`src/rtl/poly_result_collector.sv`:
```
// Pops the result and status FIFOs in lockstep, re-pairs them onto a valid/ready output,
// keeps saturating pair/error counters and flags a sticky loss of pairing between the FIFOs.
// Optional build macro: POLY_COLLECT_DROP_ERR_EN (count error pairs but never forward them).
module poly_result_collector #(
    parameter int RESULT_WIDTH   = 32,
    parameter int STATUS_WIDTH   = 3,
    parameter int CNT_WIDTH      = 16,
    parameter int TIMEOUT_CYCLES = 64
) (
    input  logic                    clock,
    input  logic                    reset,
    input  logic [RESULT_WIDTH-1:0] result_in,
    input  logic                    result_empty,
    output logic                    result_read,
    input  logic [STATUS_WIDTH-1:0] status_in,
    input  logic                    status_empty,
    output logic                    status_read,
    output logic [RESULT_WIDTH-1:0] out_result,
    output logic [STATUS_WIDTH-1:0] out_status,
    output logic                    out_valid,
    input  logic                    out_ready,
    input  logic                    clear,
    output logic [CNT_WIDTH-1:0]    pair_count,
    output logic [CNT_WIDTH-1:0]    error_count,
    output logic                    sync_error
);

    typedef enum logic {RUN, DESYNC} state_t;

    localparam int                  SKEW_W    = $clog2(TIMEOUT_CYCLES + 1);
    localparam logic [SKEW_W-1:0]   SKEW_LAST = SKEW_W'(TIMEOUT_CYCLES - 1);
    localparam logic [SKEW_W-1:0]   SKEW_FULL = SKEW_W'(TIMEOUT_CYCLES);
    localparam logic [CNT_WIDTH-1:0] CNT_MAX  = '1;

    state_t              state, state_next;
    logic [SKEW_W-1:0]   skew_cnt, skew_next;
    logic                sync_error_next;
    logic                skewed, status_err, out_space, fifo_ready, pop, load;

    // NOTE: every signal assigned in always_comb gets a default first, so no path infers a latch.
    always_comb begin
        skewed     = (result_empty != status_empty);
        status_err = (status_in != '0);
        out_space  = !out_valid || out_ready;
        fifo_ready = (state == RUN) && !result_empty && !status_empty && !clear && !reset;
`ifdef POLY_COLLECT_DROP_ERR_EN
        // Error pairs are discarded, so they never wait for output space.
        pop  = fifo_ready && (status_err || out_space);
        load = pop && !status_err;
`else
        pop  = fifo_ready && out_space;
        load = pop;
`endif
    end

    assign result_read = pop;
    assign status_read = pop;

    always_comb begin
        state_next      = state;
        skew_next       = skew_cnt;
        sync_error_next = sync_error;
        if (clear) begin
            state_next      = RUN;
            skew_next       = '0;
            sync_error_next = 1'b0;
        end else if (state == RUN) begin
            if (!skewed) begin
                skew_next = '0;
            end else if (skew_cnt == SKEW_LAST) begin
                state_next      = DESYNC;
                sync_error_next = 1'b1;
                skew_next       = SKEW_FULL;
            end else begin
                skew_next = skew_cnt + SKEW_W'(1);
            end
        end
    end

    // NOTE: registered state uses non-blocking assignments so every flop samples pre-edge values.
    always_ff @(posedge clock or posedge reset) begin
        if (reset) begin
            state      <= RUN;
            skew_cnt   <= '0;
            sync_error <= 1'b0;
        end else begin
            state      <= state_next;
            skew_cnt   <= skew_next;
            sync_error <= sync_error_next;
        end
    end

    // Clear outranks a same-cycle pop for the counters; the output register ignores clear.
    always_ff @(posedge clock or posedge reset) begin
        if (reset) begin
            pair_count  <= '0;
            error_count <= '0;
        end else if (clear) begin
            pair_count  <= '0;
            error_count <= '0;
        end else if (pop) begin
            if (pair_count != CNT_MAX)
                pair_count <= pair_count + CNT_WIDTH'(1);
            if (status_err && (error_count != CNT_MAX))
                error_count <= error_count + CNT_WIDTH'(1);
        end
    end

    always_ff @(posedge clock or posedge reset) begin
        if (reset) begin
            out_valid  <= 1'b0;
            out_result <= '0;
            out_status <= '0;
        end else if (load) begin
            out_valid  <= 1'b1;
            out_result <= result_in;
            out_status <= status_in;
        end else if (out_valid && out_ready) begin
            out_valid <= 1'b0;
        end
    end

endmodule

```
`config.mk`:
```
export PLATFORM = asap7
export DESIGN_NAME = poly_result_collector
export DESIGN_NICKNAME = d
export VERILOG_FILES = /design/src/rtl/poly_result_collector.sv
export SDC_FILE = /design/constraint.sdc
export NUM_CORES = 1
export LEC_CHECK = 0
export BUFFER_PORTS_ARGS = -buffer_cell BUFx4_ASAP7_75t_R
export CAP_MARGIN = 40
export CELL_PAD_IN_SITES_DETAIL_PLACEMENT = 0
export CELL_PAD_IN_SITES_GLOBAL_PLACEMENT = 1
export CORE_MARGIN = 1.2
export CORE_UTILIZATION = 43
export CORNER = TC
export CTS_CLUSTER_DIAMETER = 8
export DETAILED_ROUTE_END_ITERATION = 8
export PLACE_DENSITY = 0.92
export SYNTH_ARGS = -nofsm -noshare
export SYNTH_HDL_FRONTEND = slang
export SYNTH_SLANG_ARGS = --single-unit
```
`constraint.sdc`:
```
# times in ps, capacitances in fF
create_clock -name clock -period 536 [get_ports clock]
set_input_delay 53.6 -clock clock [delete_from_list [all_inputs] [get_ports clock]]
set_output_delay 53.6 -clock clock [all_outputs]
set_load 1 [all_outputs]
```
Word-level counts from Yosys, hierarchy flattened
Cells that the tools add are included.
Widths: inputs -> output; s select.
- $mul: 0
- order comparisons: 0
- reductions and logical operators: 23
- shift-type cells: 0
- eq/ne operators: 5
- bitwise gates (word level): 1
- $add $sub $neg: 3
- muxes and demuxes: 20
- div/mod/pow operators: 0
- operators with widths (kind ; count):
    $mux 16 ; 6
    $add 16x1->16 const B ; 2
    $ne 16x16->1 const B ; 2
    $mux 7 ; 4
    $reduce_bool 2->1 ; 6
    $mux 1 ; 10
    $add 7x1->7 const B ; 1
    $eq 7x6->1 const B ; 1
    $logic_and 1x1->1 ; 7
    $logic_not 1->1 ; 5
    $reduce_and 2->1 ; 2
    $reduce_and 3->1 ; 1
    $reduce_bool 3->1 ; 1
    $ne 2x2->1 const B ; 1
    $logic_or 1x1->1 ; 1
    $ne 1x1->1 ; 1
    $not 1->1 ; 1
- bits in latches: 0
- register bits: 77
- bits in writable memories: 0
- ROM bits: 0
- bits of input ports: 41
- output and inout bits: 71
- memories: 0
- logic and storage cells: 60

Longest topological paths before layout
Gate-level depths: netlist (run 1).
- depth after elaboration: 8
- depth in mapped cells: 8
- gate-level depth less buffers: 6

Least setup slack after synthesis (run 1)
OpenSTA, ideal clock, no wires.
- path kind: input to register
- start: input reset
- end: register pair_count[8]
- library setup time: 18.8 ps
- slack: 55.9 ps
- cell stages on the path: 5
- buffers on the path: 0
- arrival time: 461.3 ps
- cells stage by stage: INVx1 -> AND4x1 -> OA211x2 -> AND3x1 -> OA21x2
- longest elaborated chain between the ends: 5
- RTL lines (element ; line ; text):
    start, declared ; 11 ; input logic reset,
    $logic_not 1->1 (no line) ; n/a ;
    $logic_and 1x1->1 ; 45 ; fifo_ready = (state == RUN) && !result_empty && !status_empty && !clear && !reset;
    $logic_and 1x1->1 ; 51 ; pop = fifo_ready && out_space;
    $reduce_bool 2->1 (no line) ; n/a ;
    $reduce_and 2->1 (no line) ; n/a ;
    end signal, assigned ; 103 ; pair_count <= pair_count + CNT_WIDTH'(1);
    end, declared ; 23 ; output logic [CNT_WIDTH-1:0] pair_count,
No other way between the ends.
A chain may end at the register's enable or synchronous reset.

Worst setup path after layout (run 1)
- start: register state
- end: output result_read
- longest elaborated chain between the ends: 6
- RTL lines (element ; line ; text):
    start, declared ; 35 ; state_t state, state_next;
    start signal, assigned ; 87 ; state <= state_next;
    $not 1->1 ; n/a ;
    $logic_and 1x1->1 (4 in a row) ; 45 ;
    $logic_and 1x1->1 ; 51 ;
    end, declared ; 14 ; output logic result_read,
No other way between the ends.

==> metrics.md, run 1 <==
| Metric | Value |
|---|---|
| Sink Count | 77 |
| Maxcap violations | 0 |
| Max_slew headroom | 62.2% |
| Avg Inst Size Synth | approximately 0.14 um^2 |
| IO buf count | 111 |
| Critical path fanouts, max | 29 |
| Final hold vios | 0 |
| DRT Wirelength | 1310 um |
| Global-route wire length before repair | 2110 um |
| Core Area | 131 um^2 |
| Top cell type by total area after synthesis | DFFASRHQNx1 |
| Nets | 635 |
| Placed insts | 667 |
| Finished Layout Cells | 683 |
| CP Data Arrival Time | 334 ps |
| IO Pins | 112 |
| Inserted Clock Buffers | 9 |
| Pre-antenna DRT Iters | 3 |
| Worst skew pair latency | 65 ps |
| Crit-path slowest cell | DFFASRHQNx1 |
| RSZ-0062 raised after global routing | no |
| Synthesized cell area | 58.1 um^2 |
| Outcome | complete, no violations |
| Total Routing Usage GR | 8.26% |
| Post-CTS Resized | 0 |
| Antenna cell count | 0 |
| Cell variety after synth | 35 |
| R2R Setup Slk | around 190 ps |
| Hpwl dp | ~980 um |
| Period utilisation layout | between 70 and 80% |
| Crit path time final | 388 ps |
| Post-synth top area share | between 50% and 60% |
| Share of layout cells above drive strength 1 | 39.9% |
| Critical path, cell by cell | INVx1, OR4x1, INVx2, BUFx4 |
| Syn Inst Count | 409 |
| DRT iter0 DRCs | 94 |
| Seq/Total Area, Yosys | between 50% and 60% |
| Post-synth ARST share | between 90% and 100% |
| Synthesized flop and latch total | 77 |
| Final Wtd Congestion | around 0.53 |
| Post-CTS Hold Buffers | 0 |
| CTS tree | built |
| Vias in the first global route | 4179 |
| Via count | 4493 |
| CP top delay family | buffers and inverters |
| RR Endpoint | error_count[3] |
| Crit-path max cell delay | 87 ps |
| WP buf/inv | 3 |
| DR WL/cell | between 1.5 and 2 um |
| Worst Max-Slew Pin Slew | 121 ps |
| Setup ws final | 148 ps |
| Fin util | 58.1% |
| Setup bufs post-CTS | 0 |
| CP required | 482 ps |
| Die width | 14.0 um |
| Clock transition at the registers of the reported paths | 25 ps |
| Synth warnings | 1 |
| Final Max Tran Viols | 0 |
| Final setup viols | 0 |
| Startpoint Class | register |
| Most common cell in the netlist | DFFASRHQNx1 |
| Htree depth | 3 |
| Initial Utilization | approximately 44% |
| Reg2reg start | state |
| Row count | 42 |
| Dpl ws | 169 ps |
| Max Clk Rate | 2.58 GHz |
| Vias/cell | 6.58 |
| Largest net degree at the start of global routing | 47 |
| Number of routed nets with antenna violations | 0 |
| Max IR drop VDD | roughly 2.0 mV |
| Pwr dens | ~4800 nW/um^2 |
| Drc violations | 0 |
| Area Overhead vs Synth | 31.1% |
| CTS max path bufs | 2 |
| Clk_skew | 4.21 ps |
| LEAKAGE | 61.5 nW |
| Setup crit end kind | output pin |
| Hold Crit Class | input pin to register |
| Setup total negative slack | 0 ps |
| Most common flop cell mapped by yosys | DFFASRHQNx1 |
| Grt ovf | 0 |
| Min-delay src | status_in[0] |
| Synth area leaders | DFFASRHQNx1 (50%), OA21x2 (7.9%), OR2x2 (5.9%) |
| Worst hold endpoint | out_status[0] |
| Hold slack | 18.3 ps |
| WHS Path Cells | 2 |
| Die area | 197 um^2 |
| Setup Crit Path Kind | register to output pin |
| Clock root buffer | BUFx4 |
| Most frequent cells after synthesis | DFFASRHQNx1 (77), INVx1 (76), OA21x2 (45), OR2x2 (39), OR3x1 (21) |
| Die Span Y | 14.0 um |
| Cell depth of the worst flop-to-flop path | 6 |
sequential cells by signal (all words and copies together) (netlist names):
name	count
skew_cnt	7
out_valid	1
pair_count	16
out_status	3
state	1
sync_error	1
out_result	32
error_count	16
worst max-delay path by stage:
stage	from	end	slack, ps	cells past startpoint
2_1_floorplan	reset	pair_count[8]	56	5
3_3_place_gp	clear	error_count[13]	170	8
3_5_place_dp	clear	error_count[3]	169	7
4_1_cts	state	result_read	152	4
5_1_grt	state	result_read	139	4
6_report	state	result_read	148	4
layout make-up:
type	count	area, um^2
clock buffers	11	1.30
clock inverters	5	0.394
fillers	711	54.9
inverters	77	3.40
multi-input cells	237	24.0
flip-flops and latches	77	29.2
well taps	84	2.45
tie cells	77	3.37
repair buffers	115	12.0
layer usage:
| metal | wire, um | share of wire, % | up-vias | global-route usage [%] |
|---|---|---|---|---|
| M1 | - | - | 1634 | - |
| M2 | 503 | 38 | 2435 | 19.7 |
| M3 | 590 | 45 | 370 | 15.1 |
| M4 | 168 | 13 | 54 | 3.14 |
| M5 | 49 | 3.7 | 0 | 2.90 |
| M6 | 0 | 0 | 0 | 0 |
| M7 | 0 | 0 | - | 0 |
cell families after synthesis:
group,synth area share [%]
buffers and inverters,8.31
other,0.0753
AOI/OAI and AO/OA,18.4
DFF,50.3
and+or+nand+nor,21.2
xor gates and xnor gates,1.73
cells in the final DEF (no fill, tap or decap), drive strengths merged, types with 13 or more instances in the layout:
cell type and n:
AND3 13, TIEHI 77, AO21 14, NAND2 14, INV 82, NOR2 13, OR2 39, OA21 45
OR3 22, BUF 126, OR4 13, DFFASRHQN 77
per-stage QoR:
step                cell area, um^2  total power [mW]
global route                   76.1             0.375
CTS                            76.1             0.364
finish                         76.1             0.362
detailed placement             74.4             0.257
floorplan                      61.4             0.209
global placement               74.0             0.255
report_power, final:
group          switching, mW  leakage (nW)  internal, mW  total (mW)
logic                 0.0413          47.0        0.0582      0.0996
registers            0.00679          12.5         0.146       0.153
clock network         0.0609          2.05        0.0483       0.109
No activity file was read; power rests on OpenSTA's default activity.
==> run 2, diff against run 1 <==
Settings changed: CORE_UTILIZATION 43 to 39, PLACE_DENSITY 0.92 to 0.89.
Clock period 536 ps to 314 ps, I/O delays scaled along.
==> metrics.md, run 2 (synthesized netlist as in run 1, its figures left out) <==
| Metric | Value |
|---|---|
| Comb power frac | 27.9% |
| Vias/cell | 6.46 |
| Inserted Clock Buffers | 9 |
| Crit-path max cell delay | 68 ps |
| Via count | 4611 |
| Most used cell, CP | AO21x1 |
| Max_slew headroom | ~66% |
| DR WL/cell | 1.82 um |
| Critical path, cell by cell | OR5x1, OR4x1, OAI22x1, AO21x1, AO21x1 |
| CP required | 361 ps |
| Max IR drop VDD | between 2 and 3 mV |
| Total Routing Usage GR | under 10% |
| IO buf count | 111 |
| Core Area | approximately 140 um^2 |
| Most common cell after layout, fill and taps aside | BUFx4 |
| DRT Wirelength | 1300 um |
| LEAKAGE | 66.9 nW |
| Period utilisation layout | 96.9% |
| Int Power | 0.424 mW |
| Grt ovf | 0 |
| Share of layout cells above drive strength 1 | 42.5% |
| Drc violations | 0 |
| Setup crit end kind | register |
| Final setup viols | 0 |
| Final hold vios | 0 |
| Vias in the first global route | around 4200 |
| Startpoint Class | register |
| Fin util | 54.6% |
| IO Pins | around 110 |
| Setup Crit Path Kind | register to register |
| CP Data Arrival Time | 351 ps |
| Nets | between 600 and 700 |
| Final Wtd Congestion | between 0.5 and 0.6 |
| Clock Power Share | 29.8% |
| Antenna cell count | 0 |
| CTS max path bufs | 2 |
| Worst skew pair latency | 65 ps |
| Largest net degree at the start of global routing | between 40 and 50 |
| Commonest cells after routing, fill and taps aside | BUFx4 (118), DFFASRHQNx1 (77), TIEHIx1 (77), INVx1 (75), OA21x2 (45) |
| Clk_skew | 4.42 ps |
| Pre-antenna DRT Iters | 4 |
| Pwr dens | 7830 nW/um^2 |
| Row count | between 40 and 50 |
| Die Span Y | 14.6 um |
| DRT iter0 DRCs | between 100 and 150 |
| Switching pwr | 0.192 mW |
| Maxcap violations | 0 |
| Switching Share | 31.2% |
| Clock root buffer | BUFx4 |
| Htree depth | 3 |
| Crit-path slowest cell | DFFASRHQNx1 |
| Hold Crit Class | input pin to register |
| RSZ-0062 raised after global routing | no |
| Die area | about 210 um^2 |
| Max FFs per register | 32 |
| Initial Utilization | roughly two fifths |
| Part of the power in registers | 42.3% |
| Sink Count | 77 |
| Outcome | complete, no violations |
| Top reg by flops | out_result |
| Hpwl dp | 995 um |
| Global-route wire length before repair | 2090 um |
| Max Clk Rate | 3.29 GHz |
| CTS tree | built |
| Number of routed nets with antenna violations | 0 |
| Area Overhead vs Synth | 35.6% |
| Crit path time final | 304 ps |
| Final Max Tran Viols | 0 |
| Clock transition at the registers of the reported paths | 26 ps |
| Setup total negative slack | 0 ps |
| Worst Max-Slew Pin Slew | 108 ps |
| Die width | around 15 um |
| Top flop regs | out_result (32), error_count (16), pair_count (16) |
| Critical path fanouts, max | 9 |
## run 2: through the flow
step / power, mW / hold WS [ps] / setup slack (ps) / cells / area, um^2
2_1_floorplan: 0.356 / 42.1 / 9.78 / 485 / 61.4
3_3_place_gp: 0.436 / 57.3 / 18.7 / 692 / 76.1
3_5_place_dp: 0.439 / 58.6 / 11.6 / 693 / 76.5
4_1_cts: 0.621 / 5.85 / 0.365 / 714 / 78.7
5_1_grt: 0.641 / 2.16 / 0.998 / 714 / 78.7
6_report: 0.616 / 7.83 / 9.70 / 714 / 78.7
## run 2: cell type report
cell class	count	area, um^2
tie	77	3.37
sequential	77	29.2
multi-input combinational	237	24.0
inverter	77	3.43
tap	88	2.57
fill	740	65.6
clock buffer	10	1.09
clock inverter	6	0.569
timing repair buffer	142	14.5
## run 2: critical path, delay by kind of cell (launching register included)
family / cells / cell delay, ps
AO/OA/AOI/OAI: 3 / 88
AND/OR/NAND/NOR: 2 / 128
flip-flops: 1 / 68
## run 2: path summary, 6_finish.rpt
check | from | end | slack (ps) | cells after the start
max | pair_count[3] | pair_count[1] | 10 | 5
min | result_in[29] | out_result[29] | 8 | 3
max reg2reg | pair_count[3] | pair_count[1] | 10 | 5
min reg2reg | skew_cnt[5] | skew_cnt[5] | 57 | 1
max in group asynchronous | reset | out_result[15] | 213 | 4
min in group asynchronous | reset | state | 10 | 3
## run 2: timing repair
item                                    in CTS  in global routing
hold buffers                                 4                  0
setup buffers                                1                  0
pin swaps                                    0                  2
endpoints found under the setup margin       2                  2
cloned                                       0                  0
gates resized for setup                      2                  3
endpoints found under the hold margin        4                  0
## run 2: power groups by stage
stage | Combinational, mW | Sequential [mW] | Clock [mW]
2_1_floorplan | 0.0892 | 0.267 | 0
3_3_place_gp | 0.168 | 0.267 | 0
3_5_place_dp | 0.171 | 0.268 | 0
4_1_cts | 0.173 | 0.261 | 0.187
5_1_grt | 0.182 | 0.262 | 0.197
6_report | 0.172 | 0.261 | 0.184
## run 2: layer usage
layer  GRT usage [%]  vias to the layer above  wire length (um)
M1                 -                     1690                 -
M2              18.7                     2532               514
M3              13.6                      334               590
M4              2.55                       55               151
M5              2.66                        0                44
M6                 0                        0                 0
M7                 0                        -                 0
==> run 3, diff against run 2 <==
Settings changed: PLACE_DENSITY 0.89 to 0.82.
==> metrics.md, run 3 (synthesized netlist as in run 1, its figures left out) <==
| Metric | Value |
|---|---|
| Final setup viols | 0 |
| Row count | between 40 and 50 |
| WL M2 | approximately 540 um |
| Max_slew headroom | 67.9% |
| DR WL/cell | 1.86 um |
| Max FFs per register | 32 |
| Sink Count | 77 |
| Worst Max-Slew Pin Slew | 103 ps |
| DRT Wirelength | 1330 um |
| RSZ-0062 raised after global routing | yes |
| Crit path from | out_valid |
| WL M3 | 618 um |
| Setup crit end kind | output pin |
| Seq. cell area | about 30 um^2 |
| LEAKAGE | 67.6 nW |
| Hold Crit Class | input pin to register |
| Number of routed nets with antenna violations | 0 |
| Worst skew pair latency | 65 ps |
| Hold slack | slightly above 9 ps |
| Outcome | complete, no violations |
| Share of layout cells above drive strength 1 | 42.9% |
| Setup ws final | roughly 6.7 ps |
| Nets | between 600 and 700 |
| Top flop regs | out_result (32), error_count (16), pair_count (16) |
| Htree depth | 3 |
| Reg2reg start | pair_count[3] |
| Final Wtd Congestion | around 0.56 |
| Pwr dens | 7920 nW/um^2 |
| Via count | 4539 |
| Setup total negative slack | 0 ps |
| Initial Utilization | 40.2% |
| IO Pins | 112 |
| Clock transition at the registers of the reported paths | about 26 ps |
| Antenna cell count | 0 |
| Min-delay src | result_in[18] |
| Vias/cell | 6.33 |
| Top reg by flops | out_result |
| Largest net degree at the start of global routing | between 40 and 50 |
| Startpoint Class | register |
| Fillers | 762 |
| Total Routing Usage GR | 7.77% |
| Area of the multi-input gates | about 24 um^2 |
| CP required | 283 ps |
| Dpl ws | 11.0 ps |
| Most common cell after layout, fill and taps aside | BUFx4 |
| Drc violations | 0 |
| CTS max path bufs | 2 |
| IO buf count | 111 |
| Maxcap violations | 0 |
| Finished Layout Cells | 717 |
| Inserted Clock Buffers | 9 |
| Die area | 213 um^2 |
| Hpwl dp | about 990 um |
| Setup Crit Path Kind | register to output pin |
| Placed insts | 694 |
| Grt ovf | 0 |
| Area Overhead vs Synth | 36.2% |
| Clk_skew | 4.76 ps |
| Crit path time final | 307 ps |
| Clock root buffer | BUFx4 |
| Period utilisation layout | 97.9% |
| Core Area | around 140 um^2 |
| Final hold vios | 0 |
| Total power draw | 0.626 mW |
| Commonest cells after routing, fill and taps aside | BUFx4 (120), DFFASRHQNx1 (77), TIEHIx1 (77), INVx1 (75), OA21x2 (45) |
| Max IR drop VDD | 2.24 mV |
| Die width | 14.6 um |
| DRT iter0 DRCs | 111 |
| CP Data Arrival Time | 276 ps |
| CTS tree | built |
| Vias in the first global route | about 4100 |
| Wire length on M4 | 134 um |
| Pre-antenna DRT Iters | 3 |
| Final Max Tran Viols | 0 |
| Max Clk Rate | 3.25 GHz |
| Critical path fanouts, max | 39 |
| Die Span Y | roughly 15 um |
| Global-route wire length before repair | 2120 um |
[run 3: changes by cell type in the layout (fill, tap and decap cells not counted), moves of 2 or more]
cell    delta
INVx5      +2
BUFx4f     -2
BUFx4      +2
BUFx3      +3
INVx6      -2
BUFx10     +2
INVx4      -3
[run 3: critical path: stages, from the launching register on]
cell	delay, ps
DFFASRHQNx1	67
NOR2x1	16
OR4x1	45
INVx3	15
BUFx12f	26
BUFx4	33
[run 3: per-layer routing]
metal / share of wire (%) / up-vias / track usage, %
M7: 0 / - / 0
M4: 10 / 48 / 2.36
M2: 40 / 2508 / 18.6
M5: 2.9 / 0 / 2.49
M3: 46 / 288 / 14.6
M6: 0 / 0 / 0
M1: - / 1695 / -
[run 3: stage by stage]
step | instance area (um^2) | util (%)
after floorplan | 61.4 | -
after global placement | 76.2 | 52.8
after detailed placement | 76.6 | 53.1
after CTS | 79.0 | 54.7
after global routing | 79.1 | 54.8
final | 79.1 | 54.8
[run 3: final timing paths]
path / end / slack (ps) / cells past startpoint
setup reg to reg: pair_count[12] / 14 / 5
hold reg to reg: skew_cnt[5] / 58 / 1
setup / recovery: status_read / 7 / 5
hold / removal: out_result[18] / 9 / 3
max in group asynchronous: skew_cnt[5] / 211 / 4
min in group asynchronous: state / 10 / 3
[run 3: where the power goes]
| part | switching [mW] | internal, mW | total, mW |
|---|---|---|---|
| combinational | 0.0711 | 0.102 | 0.173 |
| clock | 0.105 | 0.0878 | 0.193 |
| sequential | 0.0106 | 0.250 | 0.261 |
| total | 0.187 | 0.440 | 0.626 |
[run 3: area by class of cell]
cell class / instances / share of cell area [%]
well taps: 88 / 3.24
clock buffers: 12 / 1.77
repair buffers: 145 / 18.7
clock inverters: 4 / 0.442
multi-input cells: 237 / 30.4
tie cells: 77 / 4.26
flip-flops and latches: 77 / 36.9
inverters: 77 / 4.33
[run 3: what timing repair did]
action,in CTS,in global routing
gates resized for setup,3,1
endpoints found under the setup margin,2,3
hold buffers,4,0
endpoints found under the hold margin,4,0
pin swaps,0,1
setup buffers,2,1
